The PDK used here is IHP SG13G2 with a modified .lib file: the timing, capacitance and power values were changed, while the .lef, .gds and wire RC files are unchanged. All results below are for the modified .lib, and differ from what the original PDK gives.

$ cat config.mk
export PLATFORM = ihp-sg13g2
export DESIGN_NAME = fifo_uart_tx_flat
export DESIGN_NICKNAME = d
export VERILOG_FILES = /design/src/rtl/fifo_uart_tx_pkg.sv /design/src/rtl/fifo_uart_tx_if.sv /design/src/rtl/fifo_uart_tx_baud_tick.sv /design/src/rtl/fifo_uart_tx.sv /design/src/flat_wrapper.sv
export SDC_FILE = /design/constraint.sdc
export NUM_CORES = 1
export LEC_CHECK = 0
export BUFFER_PORTS_ARGS = -buffer_cell sg13g2_buf_2
export CAP_MARGIN = 40
export CORE_UTILIZATION = 45
export DETAILED_ROUTE_END_ITERATION = 7
export LIB_FILES = /design/modified/sg13g2_stdcell_typ_1p20V_25C.lib
export PLACE_DENSITY = 0.69
export SYNTH_ARGS = -nofsm -noshare
export SYNTH_HDL_FRONTEND = slang
export SYNTH_SLANG_ARGS = --single-unit
export TNS_END_PERCENT = 30
$ cat constraint.sdc
create_clock -name clk -period 2.1 [get_ports clk]
set_input_delay 0.21 -clock clk [delete_from_list [all_inputs] [get_ports clk]]
set_output_delay 0.21 -clock clk [all_outputs]
set_load 0.1 [all_outputs]
$ cat src/rtl/fifo_uart_tx_pkg.sv
// fifo_uart_pkg: shared types and constants for the FIFO-fed UART transmitter.
//   tx_state_t   - transmitter FSM encoding (PARITY is only reached when the
//                  FIFO_UART_TX_PARITY_EN build option is defined)
//   *_DEFAULT    - default CLK_DIV / STOP_BITS
//   frame_cycles - clk cycles per complete frame for a given configuration
package fifo_uart_pkg;

   typedef enum logic [2:0] {IDLE, START, DATA, PARITY, STOP} tx_state_t;

   localparam int CLK_DIV_DEFAULT   = 16;
   localparam int STOP_BITS_DEFAULT = 1;

   function automatic int frame_cycles(input int bits, input int clk_div,
                                       input int stop_bits, input bit parity);
      return (1 + bits + (parity ? 1 : 0) + stop_bits) * clk_div;
   endfunction

endpackage

$ cat src/rtl/fifo_uart_tx_if.sv
// fifo_uart_tx_if: read side of the zero-latency look-ahead FIFO.
//   fifo_not_empty - FIFO holds a word (may be combinational from its write)
//   fifo_data      - look-ahead word, valid while fifo_not_empty is high
//   fifo_shift_out - one-cycle pop strobe from the reader
// Handshake: a word transfers in every cycle where fifo_not_empty and
// fifo_shift_out are both high at the rising edge; the reader never raises
// fifo_shift_out unless fifo_not_empty is high in that same cycle.
// Modports: master = FIFO side, slave = reader side.
interface fifo_uart_tx_if #(parameter int bits = 8);

   logic            fifo_not_empty;
   logic [bits-1:0] fifo_data;
   logic            fifo_shift_out;

   modport master (output fifo_not_empty, output fifo_data, input fifo_shift_out);
   modport slave  (input fifo_not_empty, input fifo_data, output fifo_shift_out);

endinterface

$ cat src/rtl/fifo_uart_tx_baud_tick.sv
// uart_baud_tick: free-running divide-by-CLK_DIV counter.
//   clk, reset - system clock, async active-high reset
//   restart    - synchronous: counter is 0 in the next cycle
//   tick       - high in the last cycle of each CLK_DIV-cycle period
module uart_baud_tick #(
   parameter int CLK_DIV = 16
) (
   input  logic clk,
   input  logic reset,
   input  logic restart,
   output logic tick
);

   localparam int            CW   = (CLK_DIV > 1) ? $clog2(CLK_DIV) : 1;
   localparam logic [CW-1:0] LAST = CW'(CLK_DIV - 1);

   logic [CW-1:0] cnt_q, cnt_d;

   always_comb begin
      cnt_d = cnt_q + CW'(1);
      if (restart || (cnt_q == LAST)) cnt_d = '0;
   end

   always_ff @(posedge clk or posedge reset) begin
      if (reset) cnt_q <= '0;
      else       cnt_q <= cnt_d;
   end

   assign tick = (cnt_q == LAST);

endmodule

$ cat src/rtl/fifo_uart_tx.sv
// fifo_uart_tx: drains a zero-latency look-ahead FIFO onto a UART line.
//   clk, reset - system clock, async active-high reset
//   fifo       - FIFO read side (slave modport of fifo_uart_tx_if)
//   txd        - registered serial output, idle high
//   busy       - high from the pop cycle through the last stop-bit cycle
//   tx_done    - one-cycle pulse in the cycle after the last stop-bit cycle
//   dbg_state  - current FSM state
// Build option FIFO_UART_TX_PARITY_EN adds an even-parity bit after the data.
module fifo_uart_tx
   import fifo_uart_pkg::*;
#(
   parameter int bits      = 8,
   parameter int CLK_DIV   = CLK_DIV_DEFAULT,
   parameter int STOP_BITS = STOP_BITS_DEFAULT
) (
   input  logic             clk,
   input  logic             reset,
   fifo_uart_tx_if.slave    fifo,
   output logic             txd,
   output logic             busy,
   output logic             tx_done,
   output tx_state_t        dbg_state
);

   localparam int            BW        = (bits > 1) ? $clog2(bits) : 1;
   localparam logic [BW-1:0] LAST_BIT  = BW'(bits - 1);
   localparam logic [BW-1:0] LAST_STOP = BW'(STOP_BITS - 1);

   tx_state_t       state_q, state_d;
   logic [bits-1:0] shreg_q, shreg_d;
   logic [BW-1:0]   bit_cnt_q, bit_cnt_d;
   logic            txd_q, txd_d;
   logic            tx_done_q, tx_done_d;
   logic            pop, tick, restart;
`ifdef FIFO_UART_TX_PARITY_EN
   logic            parity_q, parity_d;
`endif

   // Every state change restarts the bit period so each period is exactly
   // CLK_DIV cycles regardless of where the free-running count was.
   assign restart = (state_d != state_q);

   uart_baud_tick #(.CLK_DIV(CLK_DIV)) u_baud (
      .clk     (clk),
      .reset   (reset),
      .restart (restart),
      .tick    (tick)
   );

   always_comb begin
      pop       = (state_q == IDLE) && fifo.fifo_not_empty && !reset;
      state_d   = state_q;
      shreg_d   = shreg_q;
      bit_cnt_d = bit_cnt_q;
      tx_done_d = 1'b0;
      case (state_q)
         IDLE: begin
            if (pop) begin
               state_d = START;
               shreg_d = fifo.fifo_data;
            end
         end
         START: if (tick) state_d = DATA;
         DATA: begin
            if (tick) begin
               shreg_d = shreg_q >> 1;
               if (bit_cnt_q == LAST_BIT) begin
`ifdef FIFO_UART_TX_PARITY_EN
                  state_d = PARITY;
`else
                  state_d = STOP;
`endif
               end else begin
                  bit_cnt_d = bit_cnt_q + BW'(1);
               end
            end
         end
`ifdef FIFO_UART_TX_PARITY_EN
         PARITY: if (tick) state_d = STOP;
`endif
         STOP: begin
            if (tick) begin
               if (bit_cnt_q == LAST_STOP) begin
                  state_d   = IDLE;
                  tx_done_d = 1'b1;
               end else begin
                  bit_cnt_d = bit_cnt_q + BW'(1);
               end
            end
         end
         default: state_d = IDLE;
      endcase
      // The bit counter is shared by DATA and STOP; each starts counting at 0.
      if (state_d != state_q) bit_cnt_d = '0;
   end

`ifdef FIFO_UART_TX_PARITY_EN
   // Parity is taken from the look-ahead word at pop time.
   always_comb begin
      parity_d = parity_q;
      if (pop) parity_d = ^fifo.fifo_data;
   end

   always_ff @(posedge clk or posedge reset) begin
      if (reset) parity_q <= 1'b0;
      else       parity_q <= parity_d;
   end
`endif

   // txd is decoded from the next state so the registered line lines up
   // exactly with state_q (first start-bit cycle is the cycle after the pop).
   always_comb begin
      txd_d = 1'b1;
      case (state_d)
         START:  txd_d = 1'b0;
         DATA:   txd_d = shreg_d[0];
`ifdef FIFO_UART_TX_PARITY_EN
         PARITY: txd_d = parity_d;
`endif
         default: txd_d = 1'b1;
      endcase
   end

   always_ff @(posedge clk or posedge reset) begin
      if (reset) begin
         state_q   <= IDLE;
         shreg_q   <= '0;
         bit_cnt_q <= '0;
         txd_q     <= 1'b1;
         tx_done_q <= 1'b0;
      end else begin
         state_q   <= state_d;
         shreg_q   <= shreg_d;
         bit_cnt_q <= bit_cnt_d;
         txd_q     <= txd_d;
         tx_done_q <= tx_done_d;
      end
   end

   assign fifo.fifo_shift_out = pop;
   assign txd                 = txd_q;
   assign tx_done             = tx_done_q;
   assign busy                = (state_q != IDLE) || pop;
   assign dbg_state           = state_q;

endmodule

$ cat src/flat_wrapper.sv
// flat-port wrapper written by rule: the top's interface ports become plain ports
module fifo_uart_tx_flat import fifo_uart_pkg::*;
#(
   parameter int bits      = 8,
   parameter int CLK_DIV   = CLK_DIV_DEFAULT,
   parameter int STOP_BITS = STOP_BITS_DEFAULT
)
  (clk, reset, txd, busy, tx_done, dbg_state, fifo_fifo_not_empty, fifo_fifo_data, fifo_fifo_shift_out);
  fifo_uart_tx_if #(.bits(bits)) fifo_i ();
  input  logic clk;
  input  logic reset;
  output logic txd;
  output logic busy;
  output logic tx_done;
  output tx_state_t dbg_state;
  input wire logic [$bits(fifo_i.fifo_not_empty)-1:0] fifo_fifo_not_empty;
  input wire logic [$bits(fifo_i.fifo_data)-1:0] fifo_fifo_data;
  output wire logic [$bits(fifo_i.fifo_shift_out)-1:0] fifo_fifo_shift_out;
  assign fifo_i.fifo_not_empty = fifo_fifo_not_empty;
  assign fifo_i.fifo_data = fifo_fifo_data;
  assign fifo_fifo_shift_out = fifo_i.fifo_shift_out;
  fifo_uart_tx #(.bits(bits), .CLK_DIV(CLK_DIV), .STOP_BITS(STOP_BITS)) u_core (.clk(clk), .reset(reset), .fifo(fifo_i), .txd(txd), .busy(busy), .tx_done(tx_done), .dbg_state(dbg_state));
endmodule
$ cat ihp-sg13g2_excerpts/config.mk
# Some lines of ihp-sg13g2/config.mk
# The design's config.mk overrides what is set with ?=.
export DONT_USE_CELLS += \
sg13g2_lgcp_1 \
sg13g2_sighold \
sg13g2_slgcp_1 \
sg13g2_dfrbp_2
export MIN_ROUTING_LAYER    ?= Metal2
export MAX_ROUTING_LAYER    ?= Metal5
$ cat ihp-sg13g2_excerpts/tech.lef
# Some lines of ihp-sg13g2/lef/sg13g2_tech.lef
LAYER Metal2
  TYPE ROUTING ;
  DIRECTION VERTICAL ;
  PITCH 0.48 ;
  WIDTH 0.20 ;
END Metal2
LAYER Metal3
  TYPE ROUTING ;
  DIRECTION HORIZONTAL ;
  PITCH 0.42 ;
  WIDTH 0.20 ;
END Metal3
LAYER Metal4
  TYPE ROUTING ;
  DIRECTION VERTICAL ;
  PITCH 0.48 ;
  WIDTH 0.20 ;
END Metal4
LAYER Metal5
  TYPE ROUTING ;
  DIRECTION HORIZONTAL ;
  PITCH 0.42 ;
  WIDTH 0.20 ;
END Metal5
# Some lines of ihp-sg13g2/lef/sg13g2_stdcell.lef
SITE CoreSite
  CLASS CORE ;
  SIZE 0.48 BY 3.78 ;
END CoreSite
$ cat ihp-sg13g2_excerpts/setRC.tcl
# Some lines of ihp-sg13g2/setRC.tcl
# kohm/um and pF/um, for estimates until the routed wires are extracted.
set_layer_rc -layer Metal2 -resistance 2.53519E-03 -capacitance 1.69121E-04
set_layer_rc -layer Metal3 -resistance 1.54329E-03 -capacitance 1.82832E-04
set_layer_rc -layer Metal4 -resistance 6.31424E-04 -capacitance 1.66454E-04
set_layer_rc -layer Metal5 -resistance 6.84051E-04 -capacitance 8.57431E-05
set_wire_rc -signal -resistance 2.07259E-03 -capacitance 1.73072E-04
set_wire_rc -clock -resistance 2.48603E-03 -capacitance 1.44812E-04
$ cat ihp-sg13g2_excerpts/modified/cells.lib
/* Modified .lib (not the original IHP SG13G2 values) */
/* An excerpt, not the whole library; the values are the modified ones that the flow read. Cells:
   for some kinds of gate, the type with the most instances after synthesis. It also covers part of
   the worst setup path after synthesis. Some of that path's arcs have their delay table, with only
   the index points near the path's slews and loads. The other tables are samples, cut to their
   first index points. Everything else is left out. */
/* /design/modified/sg13g2_stdcell_typ_1p20V_25C.lib (modified) */
library (sg13g2_stdcell_typ_1p20V_25C) {
  delay_model : table_lookup;
  capacitive_load_unit (1,pf);
  leakage_power_unit : "1pW";
  time_unit : "1ns";
  voltage_unit : "1V";
  nom_voltage : 1.2;
  power_lut_template (POWER_7x7ds1) {
    variable_1 : input_transition_time;
    variable_2 : total_output_net_capacitance;
  }
  lu_table_template (TIMING_DELAY_7x7ds1) {
    variable_1 : input_net_transition;
    variable_2 : total_output_net_capacitance;
  }
  power_lut_template (passive_POWER_7x1ds1) {
    variable_1 : input_transition_time;
  }
  cell (sg13g2_a22oi_1) {
    area : 10.8486;
    cell_leakage_power : 90.2623;
    pin (Y) {
      direction : "output";
      function : "!((A1*A2)+(B1*B2))";
      max_capacitance : 0.3;
      timing () {
        related_pin : "A1";
        timing_sense : negative_unate;
        timing_type : combinational;
        cell_rise (TIMING_DELAY_7x7ds1) {
          index_1 ("0.0186, 0.0966");
          index_2 ("0.001, 0.0234, 0.039");
          values ( \
            "0.0410972, 0.141018, 0.209563", \
            "0.0623413, 0.166331, 0.235159" \
          );
        }
      }
      internal_power () {
        related_pin : "B2";
        rise_power (POWER_7x7ds1) {
          index_1 ("0.0186, 0.0966, 0.174");
          index_2 ("0.001, 0.0234");
          values ( \
            "0.0030705, 0.00336044", \
            "0.00275628, 0.00309213", \
            "0.00281847, 0.0030691" \
          );
        }
      }
    }
    pin (A1) {
      direction : "input";
      capacitance : 0.00468645;
    }
    pin (A2) {
      direction : "input";
      capacitance : 0.00467449;
    }
    pin (B1) {
      direction : "input";
      capacitance : 0.00458718;
    }
    pin (B2) {
      direction : "input";
      capacitance : 0.00455324;
    }
  }
  cell (sg13g2_and2_1) {
    area : 9.072;
    cell_leakage_power : 114.216;
    pin (X) {
      direction : "output";
      function : "(A*B)";
      max_capacitance : 0.3;
      timing () {
        related_pin : "A";
        timing_sense : positive_unate;
        timing_type : combinational;
        cell_rise (TIMING_DELAY_7x7ds1) {
          index_1 ("0.0186, 0.0966, 0.174");
          index_2 ("0.001, 0.0234");
          values ( \
            "0.0417674, 0.0851017", \
            "0.0620469, 0.105994", \
            "0.0753549, 0.119823" \
          );
        }
      }
    }
    pin (A) {
      direction : "input";
      capacitance : 0.00310192;
    }
    pin (B) {
      direction : "input";
      capacitance : 0.00309407;
    }
  }
  cell (sg13g2_buf_1) {
    area : 7.2576;
    cell_leakage_power : 56.2617;
    pin (X) {
      direction : "output";
      function : "A";
      max_capacitance : 0.3;
    }
    pin (A) {
      direction : "input";
      capacitance : 0.00314611;
    }
  }
  cell (sg13g2_buf_2) {
    area : 9.072;
    pin (X) {
      direction : "output";
      function : "A";
      max_capacitance : 0.6;
      timing () {
        related_pin : "A";
        timing_sense : positive_unate;
        timing_type : combinational;
        cell_fall (TIMING_DELAY_7x7ds1) {
          index_1 ("0.174, 0.3294, 0.6408");
          index_2 ("0.001, 0.0468");
          values ( \
            "0.073921, 0.113403", \
            "0.0944487, 0.136833", \
            "0.122225, 0.169918" \
          );
        }
      }
    }
    pin (A) {
      direction : "input";
      capacitance : 0.00364077;
    }
  }
  cell (sg13g2_dfrbpq_1) {
    area : 48.9888;
    cell_leakage_power : 393.097;
    pin (Q) {
      direction : "output";
      function : "IQ";
      max_capacitance : 0.3;
      timing () {
        related_pin : "CLK";
        timing_sense : non_unate;
        timing_type : rising_edge;
        cell_fall (TIMING_DELAY_7x7ds1) {
          index_1 ("0.0186, 0.0966, 0.174");
          index_2 ("0.039, 0.0648, 0.108, 0.18");
          values ( \
            "0.185236, 0.228653, 0.301304, 0.422144", \
            "0.214018, 0.257413, 0.329949, 0.45114", \
            "0.233182, 0.276563, 0.349098, 0.469907" \
          );
        }
      }
    }
    pin (CLK) {
      direction : "input";
      capacitance : 0.00404373;
      internal_power () {
        rise_power (passive_POWER_7x1ds1) {
          index_1 ("0.0186, 0.0966, 0.174");
          values ( \
            "0.0138085, 0.0133256, 0.0133586" \
          );
        }
      }
    }
    pin (D) {
      direction : "input";
      capacitance : 0.00207265;
    }
    pin (RESET_B) {
      direction : "input";
      capacitance : 0.00742652;
    }
    ff (IQ,IQN) {
      clear : "RESET_B'";
      clocked_on : "CLK";
      next_state : "D";
    }
  }
  cell (sg13g2_inv_1) {
    area : 5.4432;
    cell_leakage_power : 42.2121;
    pin (Y) {
      direction : "output";
      function : "!(A)";
      max_capacitance : 0.3;
      timing () {
        related_pin : "A";
        timing_sense : negative_unate;
        timing_type : combinational;
        cell_rise (TIMING_DELAY_7x7ds1) {
          index_1 ("0.0186, 0.0966, 0.174");
          index_2 ("0.001, 0.0234");
          values ( \
            "0.0141896, 0.0585789", \
            "0.027485, 0.0878915", \
            "0.0341269, 0.111111" \
          );
        }
      }
    }
    pin (A) {
      direction : "input";
      capacitance : 0.00329757;
    }
  }
  cell (sg13g2_mux2_1) {
    area : 18.144;
    cell_leakage_power : 199.535;
    pin (X) {
      direction : "output";
      function : "(!S*A0)+(S*A1)";
      max_capacitance : 0.3;
      timing () {
        related_pin : "A0";
        timing_sense : positive_unate;
        timing_type : combinational;
        cell_rise (TIMING_DELAY_7x7ds1) {
          index_1 ("0.0186, 0.0966, 0.174");
          index_2 ("0.001, 0.0234");
          values ( \
            "0.0816506, 0.154637", \
            "0.118354, 0.191684", \
            "0.14333, 0.217583" \
          );
        }
      }
    }
    pin (A0) {
      direction : "input";
      capacitance : 0.00272494;
    }
    pin (A1) {
      direction : "input";
      capacitance : 0.00282692;
    }
    pin (S) {
      direction : "input";
      capacitance : 0.0049493;
    }
  }
  cell (sg13g2_nand2_1) {
    area : 7.2576;
    pin (Y) {
      direction : "output";
      function : "!(A*B)";
      max_capacitance : 0.3;
      timing () {
        related_pin : "B";
        timing_sense : negative_unate;
        timing_type : combinational;
        cell_fall (TIMING_DELAY_7x7ds1) {
          index_1 ("0.0966, 0.174, 0.3294");
          index_2 ("0.0648, 0.108");
          values ( \
            "0.314944, 0.480716", \
            "0.348711, 0.514766", \
            "0.411899, 0.581554" \
          );
        }
      }
    }
    pin (A) {
      direction : "input";
      capacitance : 0.00409802;
    }
    pin (B) {
      direction : "input";
      capacitance : 0.00422893;
    }
  }
  cell (sg13g2_nand4_1) {
    area : 10.8864;
    cell_leakage_power : 73.2574;
    pin (Y) {
      direction : "output";
      function : "!(A*B*C*D)";
      max_capacitance : 0.3;
    }
    pin (A) {
      direction : "input";
      capacitance : 0.00407686;
    }
    pin (B) {
      direction : "input";
      capacitance : 0.00427468;
    }
    pin (C) {
      direction : "input";
      capacitance : 0.00430128;
    }
    pin (D) {
      direction : "input";
      capacitance : 0.00425906;
    }
  }
  cell (sg13g2_nor2_1) {
    area : 7.2576;
    cell_leakage_power : 60.5342;
    pin (Y) {
      direction : "output";
      function : "!(A+B)";
      max_capacitance : 0.3;
    }
    pin (A) {
      direction : "input";
      capacitance : 0.00304068;
    }
    pin (B) {
      direction : "input";
      capacitance : 0.00291906;
    }
  }
  cell (sg13g2_nor3_1) {
    area : 9.072;
    pin (Y) {
      direction : "output";
      function : "!(A+B+C)";
      max_capacitance : 0.3;
      timing () {
        related_pin : "A";
        timing_sense : negative_unate;
        timing_type : combinational;
        cell_rise (TIMING_DELAY_7x7ds1) {
          index_1 ("0.0186, 0.0966, 0.174");
          index_2 ("0.001, 0.0234, 0.039");
          values ( \
            "0.0783019, 0.281114, 0.420385", \
            "0.104387, 0.309044, 0.448751", \
            "0.120228, 0.331177, 0.471102" \
          );
        }
      }
    }
    pin (A) {
      direction : "input";
      capacitance : 0.00301098;
    }
    pin (B) {
      direction : "input";
      capacitance : 0.00302226;
    }
    pin (C) {
      direction : "input";
      capacitance : 0.00289876;
    }
  }
  cell (sg13g2_o21ai_1) {
    area : 9.072;
    cell_leakage_power : 103.845;
    pin (Y) {
      direction : "output";
      function : "!((A1+A2)*B1)";
      max_capacitance : 0.3;
      timing () {
        related_pin : "A1";
        timing_sense : negative_unate;
        timing_type : combinational;
        cell_rise (TIMING_DELAY_7x7ds1) {
          index_1 ("0.0186, 0.0966");
          index_2 ("0.001, 0.0234, 0.039");
          values ( \
            "0.0481259, 0.161011, 0.238308", \
            "0.0686508, 0.184343, 0.261844" \
          );
        }
      }
      internal_power () {
        related_pin : "B1";
        rise_power (POWER_7x7ds1) {
          index_1 ("0.0186, 0.0966");
          index_2 ("0.001, 0.0234, 0.039");
          values ( \
            "0.00169162, 0.0022046, 0.00219698", \
            "0.00153842, 0.00196884, 0.00200777" \
          );
        }
      }
    }
    pin (A1) {
      direction : "input";
      capacitance : 0.00438302;
    }
    pin (A2) {
      direction : "input";
      capacitance : 0.00434278;
    }
    pin (B1) {
      direction : "input";
      capacitance : 0.00417252;
    }
  }
  cell (sg13g2_or2_1) {
    area : 9.072;
    cell_leakage_power : 105.703;
    pin (X) {
      direction : "output";
      function : "(A+B)";
      max_capacitance : 0.3;
      timing () {
        related_pin : "A";
        timing_sense : positive_unate;
        timing_type : combinational;
        cell_rise (TIMING_DELAY_7x7ds1) {
          index_1 ("0.0186, 0.0966");
          index_2 ("0.001, 0.0234");
          values ( \
            "0.057494, 0.124788", \
            "0.095401, 0.163229" \
          );
        }
      }
    }
    pin (A) {
      direction : "input";
      capacitance : 0.00316;
    }
    pin (B) {
      direction : "input";
      capacitance : 0.00294031;
    }
  }
  cell (sg13g2_xor2_1) {
    area : 14.5152;
    cell_leakage_power : 168.183;
    pin (X) {
      direction : "output";
      function : "(A^B)";
      max_capacitance : 0.3;
      timing () {
        related_pin : "A";
        timing_sense : non_unate;
        timing_type : combinational;
        cell_rise (TIMING_DELAY_7x7ds1) {
          index_1 ("0.0186, 0.0966");
          index_2 ("0.001, 0.0234");
          values ( \
            "0.0463937, 0.150627", \
            "0.0689983, 0.176776" \
          );
        }
      }
    }
    pin (A) {
      direction : "input";
      capacitance : 0.00723904;
    }
    pin (B) {
      direction : "input";
      capacitance : 0.00647087;
    }
  }
}
Results with the modified .lib:
== Word level (Yosys, flattened, before mapping) ==
Index checks and enable logic that the tools add are counted.

* Register bits: 20
* Output and inout bits: 7

* Reduce and logical (&&, ||, !) cells: 12
* Muxes and demuxes: 21
* Add/sub/neg operators: 2
* Equality and inequality tests: 14

{| class="wikitable"
|+ Operators by type and width
! cell !! number
|-
| 3-bit 2-to-1 mux || 11
|-
| 8-bit 2-to-1 mux || 2
|-
| 8-bit one-hot mux with 2 select lines || 1
|-
| 3-bit one-hot mux with 4 select lines || 1
|-
| 3-bit by 1-bit == test with 1-bit output, second input constant || 2
|-
| 3-bit by 2-bit == test with 1-bit output, second input constant || 2
|-
| 3-bit == test, second input constant || 2
|-
| 3-bit logical NOT || 2
|-
| 3-bit by 1-bit != test with 1-bit output, second input constant || 2
|-
| 3-bit != test, second input constant || 2
|-
| 3-bit one-hot mux with 2 select lines || 1
|-
| 3-bit nonzero test || 2
|-
| 5-bit AND reduction || 1
|-
| 4-bit by 1-bit adder with 4-bit output, second input constant || 1
|-
| 4-bit == test, second input constant || 1
|-
| 4-bit 2-to-1 mux || 1
|-
| 2-bit by 1-bit != test with 1-bit output, second input constant || 2
|-
| 3-bit by 1-bit adder with 3-bit output, second input constant || 1
|-
| 1-bit 2-to-1 mux || 3
|-
| 3-bit != test || 1
|-
| 3-bit AND reduction || 1
|-
| 1-bit logical AND || 2
|-
| 1-bit logical OR || 2
|-
| 1-bit one-hot mux with 2 select lines || 1
|-
| 2 further kinds || 2
|}

== Logic depth before layout (Yosys ltp) ==
* Word-level depth: 8
* Mapped depth: 6
* Depth with buffers taken out: 5

== Cells and area by module ==
From an unflattened synthesis, not the netlist that was laid out.

* Cells, all modules: 115
* Area, all modules: 1,857.6 sq um

{| class="wikitable"
|+ By module, submodules not included
! module !! area each (sq um) !! sequential area each (sq um) !! cells each !! instances
|-
| fifo_uart_tx || 1,551.0 || 783.8 || 99 || 1
|-
| uart_baud_tick || 306.6 || 196.0 || 16 || 1
|}

== Least setup slack after synthesis ==
Ideal clock, no wire load.

* Path kind: flip-flop to output port
* Start: register u_core.state_q[1], in the netlist u_core.dbg_state[1]
* End: output busy
* Data required time: 1.890 ns
* Slack: 0.775 ns
* Cell stages (with the launch flop): 4
* Buffers on the path: 1
* Arrival: 1.115 ns
* Path through: dfrbpq_1 -> buf_2 -> nor3_1 -> nand2_1

* Word-level cells in the longest chain between the ends: 4
* Elaborated cells between the ends (all ways): 5

{| class="wikitable"
|+ RTL lines
! item !! line !! text
|-
| start: declaration || fifo_uart_tx.sv:29 || <nowiki>tx_state_t state_q, state_d;</nowiki>
|-
| start signal: assignment || fifo_uart_tx.sv:132 || <nowiki>state_q <= state_d;</nowiki>
|-
| 3-bit logical NOT || fifo_uart_tx.sv:51 || <nowiki>pop = (state_q == IDLE) && fifo.fifo_not_empty && !reset;</nowiki>
|-
| 1-bit logical AND (2 in a row) || fifo_uart_tx.sv:51 ||
|-
| 1-bit logical OR * || fifo_uart_tx.sv:143 || <nowiki>assign busy = (state_q != IDLE) || pop;</nowiki>
|-
| end: declaration || flat_wrapper.sv:13 || <nowiki>output logic busy;</nowiki>
|}

Every way passes the cells marked *; elsewhere a longest branch is shown, timed or not.

== Worst setup path in the final report ==
* Start: register u_core.u_baud.cnt_q[0]
* End: register u_core.shreg_q[3]

* Word-level cells in the longest chain between the ends: 3

{| class="wikitable"
|+ RTL lines
! item !! line !! text
|-
| start: declaration || fifo_uart_tx_baud_tick.sv:17 || <nowiki>logic [CW-1:0] cnt_q, cnt_d;</nowiki>
|-
| start signal: assignment || fifo_uart_tx_baud_tick.sv:26 || <nowiki>else cnt_q <= cnt_d;</nowiki>
|-
| 4-bit == test || fifo_uart_tx_baud_tick.sv:29 || <nowiki>assign tick = (cnt_q == LAST);</nowiki>
|-
| 2-bit by 1-bit != test with 1-bit output (no line) || - ||
|-
| 3-bit AND reduction (no line) || - ||
|-
| end signal: assignment || fifo_uart_tx.sv:133 || <nowiki>shreg_q <= shreg_d;</nowiki>
|-
| end: declaration || fifo_uart_tx.sv:30 || <nowiki>logic [bits-1:0] shreg_q, shreg_d;</nowiki>
|}

Every way passes these cells.
A chain may end at the register's enable or synchronous reset.

== Use of the excerpt's cells after synthesis ==
{| class="wikitable"
|+ Instances and area
! cell !! number !! total area (sq um)
|-
| dfrbpq_1 || 20 || 979.8
|-
| o21ai_1 || 18 || 163.3
|-
| inv_1 || 16 || 87.1
|-
| nor2_1 || 11 || 79.8
|-
| a22oi_1 || 9 || 97.6
|-
| nand4_1 || 8 || 87.1
|-
| nand2_1 || 8 || 58.1
|-
| nor3_1 || 5 || 45.4
|-
| xor2_1 || 4 || 58.1
|-
| and2_1 || 2 || 18.1
|-
| or2_1 || 2 || 18.1
|-
| buf_1 || 2 || 14.5
|-
| mux2_1 || 1 || 18.1
|-
| buf_2 || 1 || 9.1
|-
| types not in the excerpt (8) || 14 || 148.8
|-
| all cells || 121 || 1,883.0
|}

== Cell delays on the worst setup path before layout ==
Ideal clock, no wire load.

* Path kind: flip-flop to output port
* Clock arrival at the launching flip-flop: 0.0000 ns

{| class="wikitable"
|+ Arcs
! cell !! pins !! edge in and out !! slew at the input (ns) !! fanout !! output load (pF) !! cell delay (ns)
|-
| dfrbpq_1 || CLK->Q || rise->fall || 0.0000 || 2 || 0.1036 || 0.2870
|-
| buf_2 || A->X || fall->fall || 0.2417 || 10 || 0.0390 || 0.1166
|-
| nor3_1 || A->Y || fall->rise || 0.0461 || 3 || 0.0135 || 0.2014
|-
| nand2_1 || B->Y || rise->fall || 0.2358 || 1 || 0.1000 || 0.5103
|}

* Arrival: 1.1154 ns
* Data required time: 1.8900 ns
* Slack: 0.7746 ns

Results with the modified .lib:
==> flow_summary_export.csv <==
group,metric,value,unit
outcome,status,"finished clean",
final_layout,drive_gt1_share,15.6,%
cts,cts_setup_buffers,0,
setup_path,cp_data_required_time,2120,ps
logic_synthesis,yosys_warnings,1,
global_routing,antenna_found_initial,0,
floorplanning,core,0.00389,mm²
placed_design,hpwl,2.50,mm
pwr,p_total,1.51,mW
drt,drc,0,
global_routing,grt_overflow,0,
cts,cts_resized,0,
cts,root_buffer,"buf_2",
sta,max_slew_margin,82.8,%
cts,cts_tree,"done",
logic_synthesis,yosysSeqAreaShare,52.0,%
logic_synthesis,syn_area,0.00188,mm²
sta,worst_pin_slew,431,ps
final_layout,syn_to_final_growth,12.0,%
logic_synthesis,ys_types,22,
floorplanning,start_util,48.4,%
floorplanning,num_tap_cells,0,
sta,rsz0062_at_grt,"false",
sta,fmax,835,MHz
global_routing,grt_max_degree,9,
floorplanning,dieArea,0.00994,mm²
drt,drt_iter0_drc,31,
global_routing,use_metal3,7.76,%
drt,avgViaCountPerCell,6.39,
drt,wl_per_cell,21.6,µm
sta,finalSetupViolCount,0,
drt,vias,939,
logic_synthesis,synth_top_flop_cell,"dfrbpq_1",
floorplanning,die_w,99.7,µm
cts,cts_buffers,5,
logic_synthesis,syn_nets,132,
cts,clock_sinks,20,
sta,post-route-period-util,57.1,%
cts,clockBufferDepth,2,
logic_synthesis,postSynthAreaPerCell,15.6,µm²
setup_path,cp-start-kind,"flop",
pwr,power.density,715,mW/mm²
drt,first_pass_iters,4,
logic_synthesis,ys_seq_elements,20,
placed_design,gp_congestion,0.473,
global_routing,grt_usage,4.94,%
pwr,irDropWorstVdd,3860,µV
global_routing,grt_util_metal2,12.5,%
cts,ctsHtreeMaxLevel,2,
sta,setup_tns,0,ps
global_routing,grt_pass1_wl,5.24,mm
floorplanning,rows,16,
cts,clkTransAtPathRegs,40,ps
sta,drv_fanout,0,
placed_design,io_buffers,17,
worst_hold_path,hold_path_class,"in2reg",
setup_path,worstPathArrival,1220,ps
setup_path,crit_type,"reg2reg",
final_layout,fin_nets,160,
cts,insertion_delay,120,ps
pwr,power.leakage,70.8,nW
logic_synthesis,synthCells,121,
setup_path,critPathMaxFanout,7,
sta,finalClockSkew,1.50,ps
drt,ant_nets,0,
sta,maxSlewViolCount,0,
global_routing,grt_pass1_vias,944,
setup_path,end_kind,"flop",
cts,postCtsHoldBufs,0,
global_routing,top_usage_layer,"Metal2",
drt,wl,3.17,mm
floorplanning,pin_count,18,
final_layout,num_antenna_cells,0,
sta,period_needed,1200,ps
floorplanning,dieHeight,99.7,µm
sta,holdWs,214,ps
sta,hold_viol,0,
global_routing,metal4_usage,0.100,%
run,cap_violations,0,
-- sequential cells by signal, indices dropped and copies added, names as in the netlist --
name	count
u_core.dbg_state	3
u_core.tx_done	1
u_core.u_baud.cnt_q	4
u_core.txd	1
u_core.bit_cnt_q	3
u_core.shreg_q	8
-- through the flow --
step           util [%]  cell area [µm²]  setup slack [ps]  instances
2_1_floorplan         -             1880               775        121
3_3_place_gp       53.1             2060               996        142
3_5_place_dp       53.1             2060               947        142
4_1_cts            54.2             2110               951        147
5_1_grt            54.2             2110               834        147
6_report           54.2             2110               902        147
-- layer usage --
metal / routed length (µm) / up-vias
Metal1: - / 487
Metal2: 1620 / 429
Metal3: 1440 / 23
Metal4: 107 / 0
Metal5: 0 / -
-- worst max-delay path, cell delays in order (launching register included) --
cell,delay (ps)
dfrbpq_1,190
nand4_1,390
nor3_2,380
a22oi_1,100
o21ai_1,40
-- cell type report --
cell class,count,area [µm²]
fillers,226,1780
multi-input cells,82,793
clock buffers,5,45.4
inverters,16,87.1
flip-flops and latches,20,980
repair buffers,24,205
-- cells by family after synthesis --
group	share of synthesized area, %
compound gates	15.0
simple gates	22.3
mux	0.964
buf+inv	5.88
flops	52.0
xor+xnor	3.85
-- worst paths after layout --
| path | startpoint | end | slack, ps | cells after the start |
|---|---|---|---|---|
| setup reg to reg | u_core.u_baud.cnt_q[0] | u_core.shreg_q[3] | 900 | 4 |
| hold reg to reg | u_core.shreg_q[6] | u_core.shreg_q[6] | 230 | 2 |
| hold / removal | fifo_fifo_data[7] | u_core.shreg_q[7] | 210 | 3 |
| setup / recovery | u_core.u_baud.cnt_q[0] | u_core.shreg_q[3] | 900 | 4 |
| max in group asynchronous | reset | u_core.shreg_q[5] | 1550 | 3 |
| min in group asynchronous | reset | u_core.bit_cnt_q[0] | 340 | 2 |
-- cells in the final DEF, fill, tap and decap left out, drive strengths merged --
master and count:
xor2 4, and4 1, nor3 6, a21oi 1, or2 2, nor2 11, o21ai 18, and2 2
dfrbpq 20, mux2 1, nand2 8, a21o 1, inv 16, nand4 8, buf 29, xnor2 1
a22oi 9, nand3 5, nand2b 2, nor2b 2
-- cell usage after synthesis, types with 2 or more instances --
cell / instances / area, µm²
a22oi_1: 9 / 97.6
and2_1: 2 / 18.1
buf_1: 2 / 14.5
dfrbpq_1: 20 / 980
inv_1: 16 / 87.1
nand2_1: 8 / 58.1
nand2b_1: 2 / 18.1
nand3_1: 5 / 45.4
nand4_1: 8 / 87.1
nor2_1: 11 / 79.8
nor2b_1: 2 / 18.1
nor3_1: 5 / 45.4
o21ai_1: 18 / 163
or2_1: 2 / 18.1
xor2_1: 4 / 58.1
-- power by group --
group | switching, mW | total [mW] | internal, mW
Sequential | 0.0725 | 0.949 | 0.877
Combinational | 0.260 | 0.401 | 0.141
Clock | 0.0945 | 0.158 | 0.0631
Total | 0.427 | 1.51 | 1.08
Note: power is estimated with default switching activity, not from simulation.
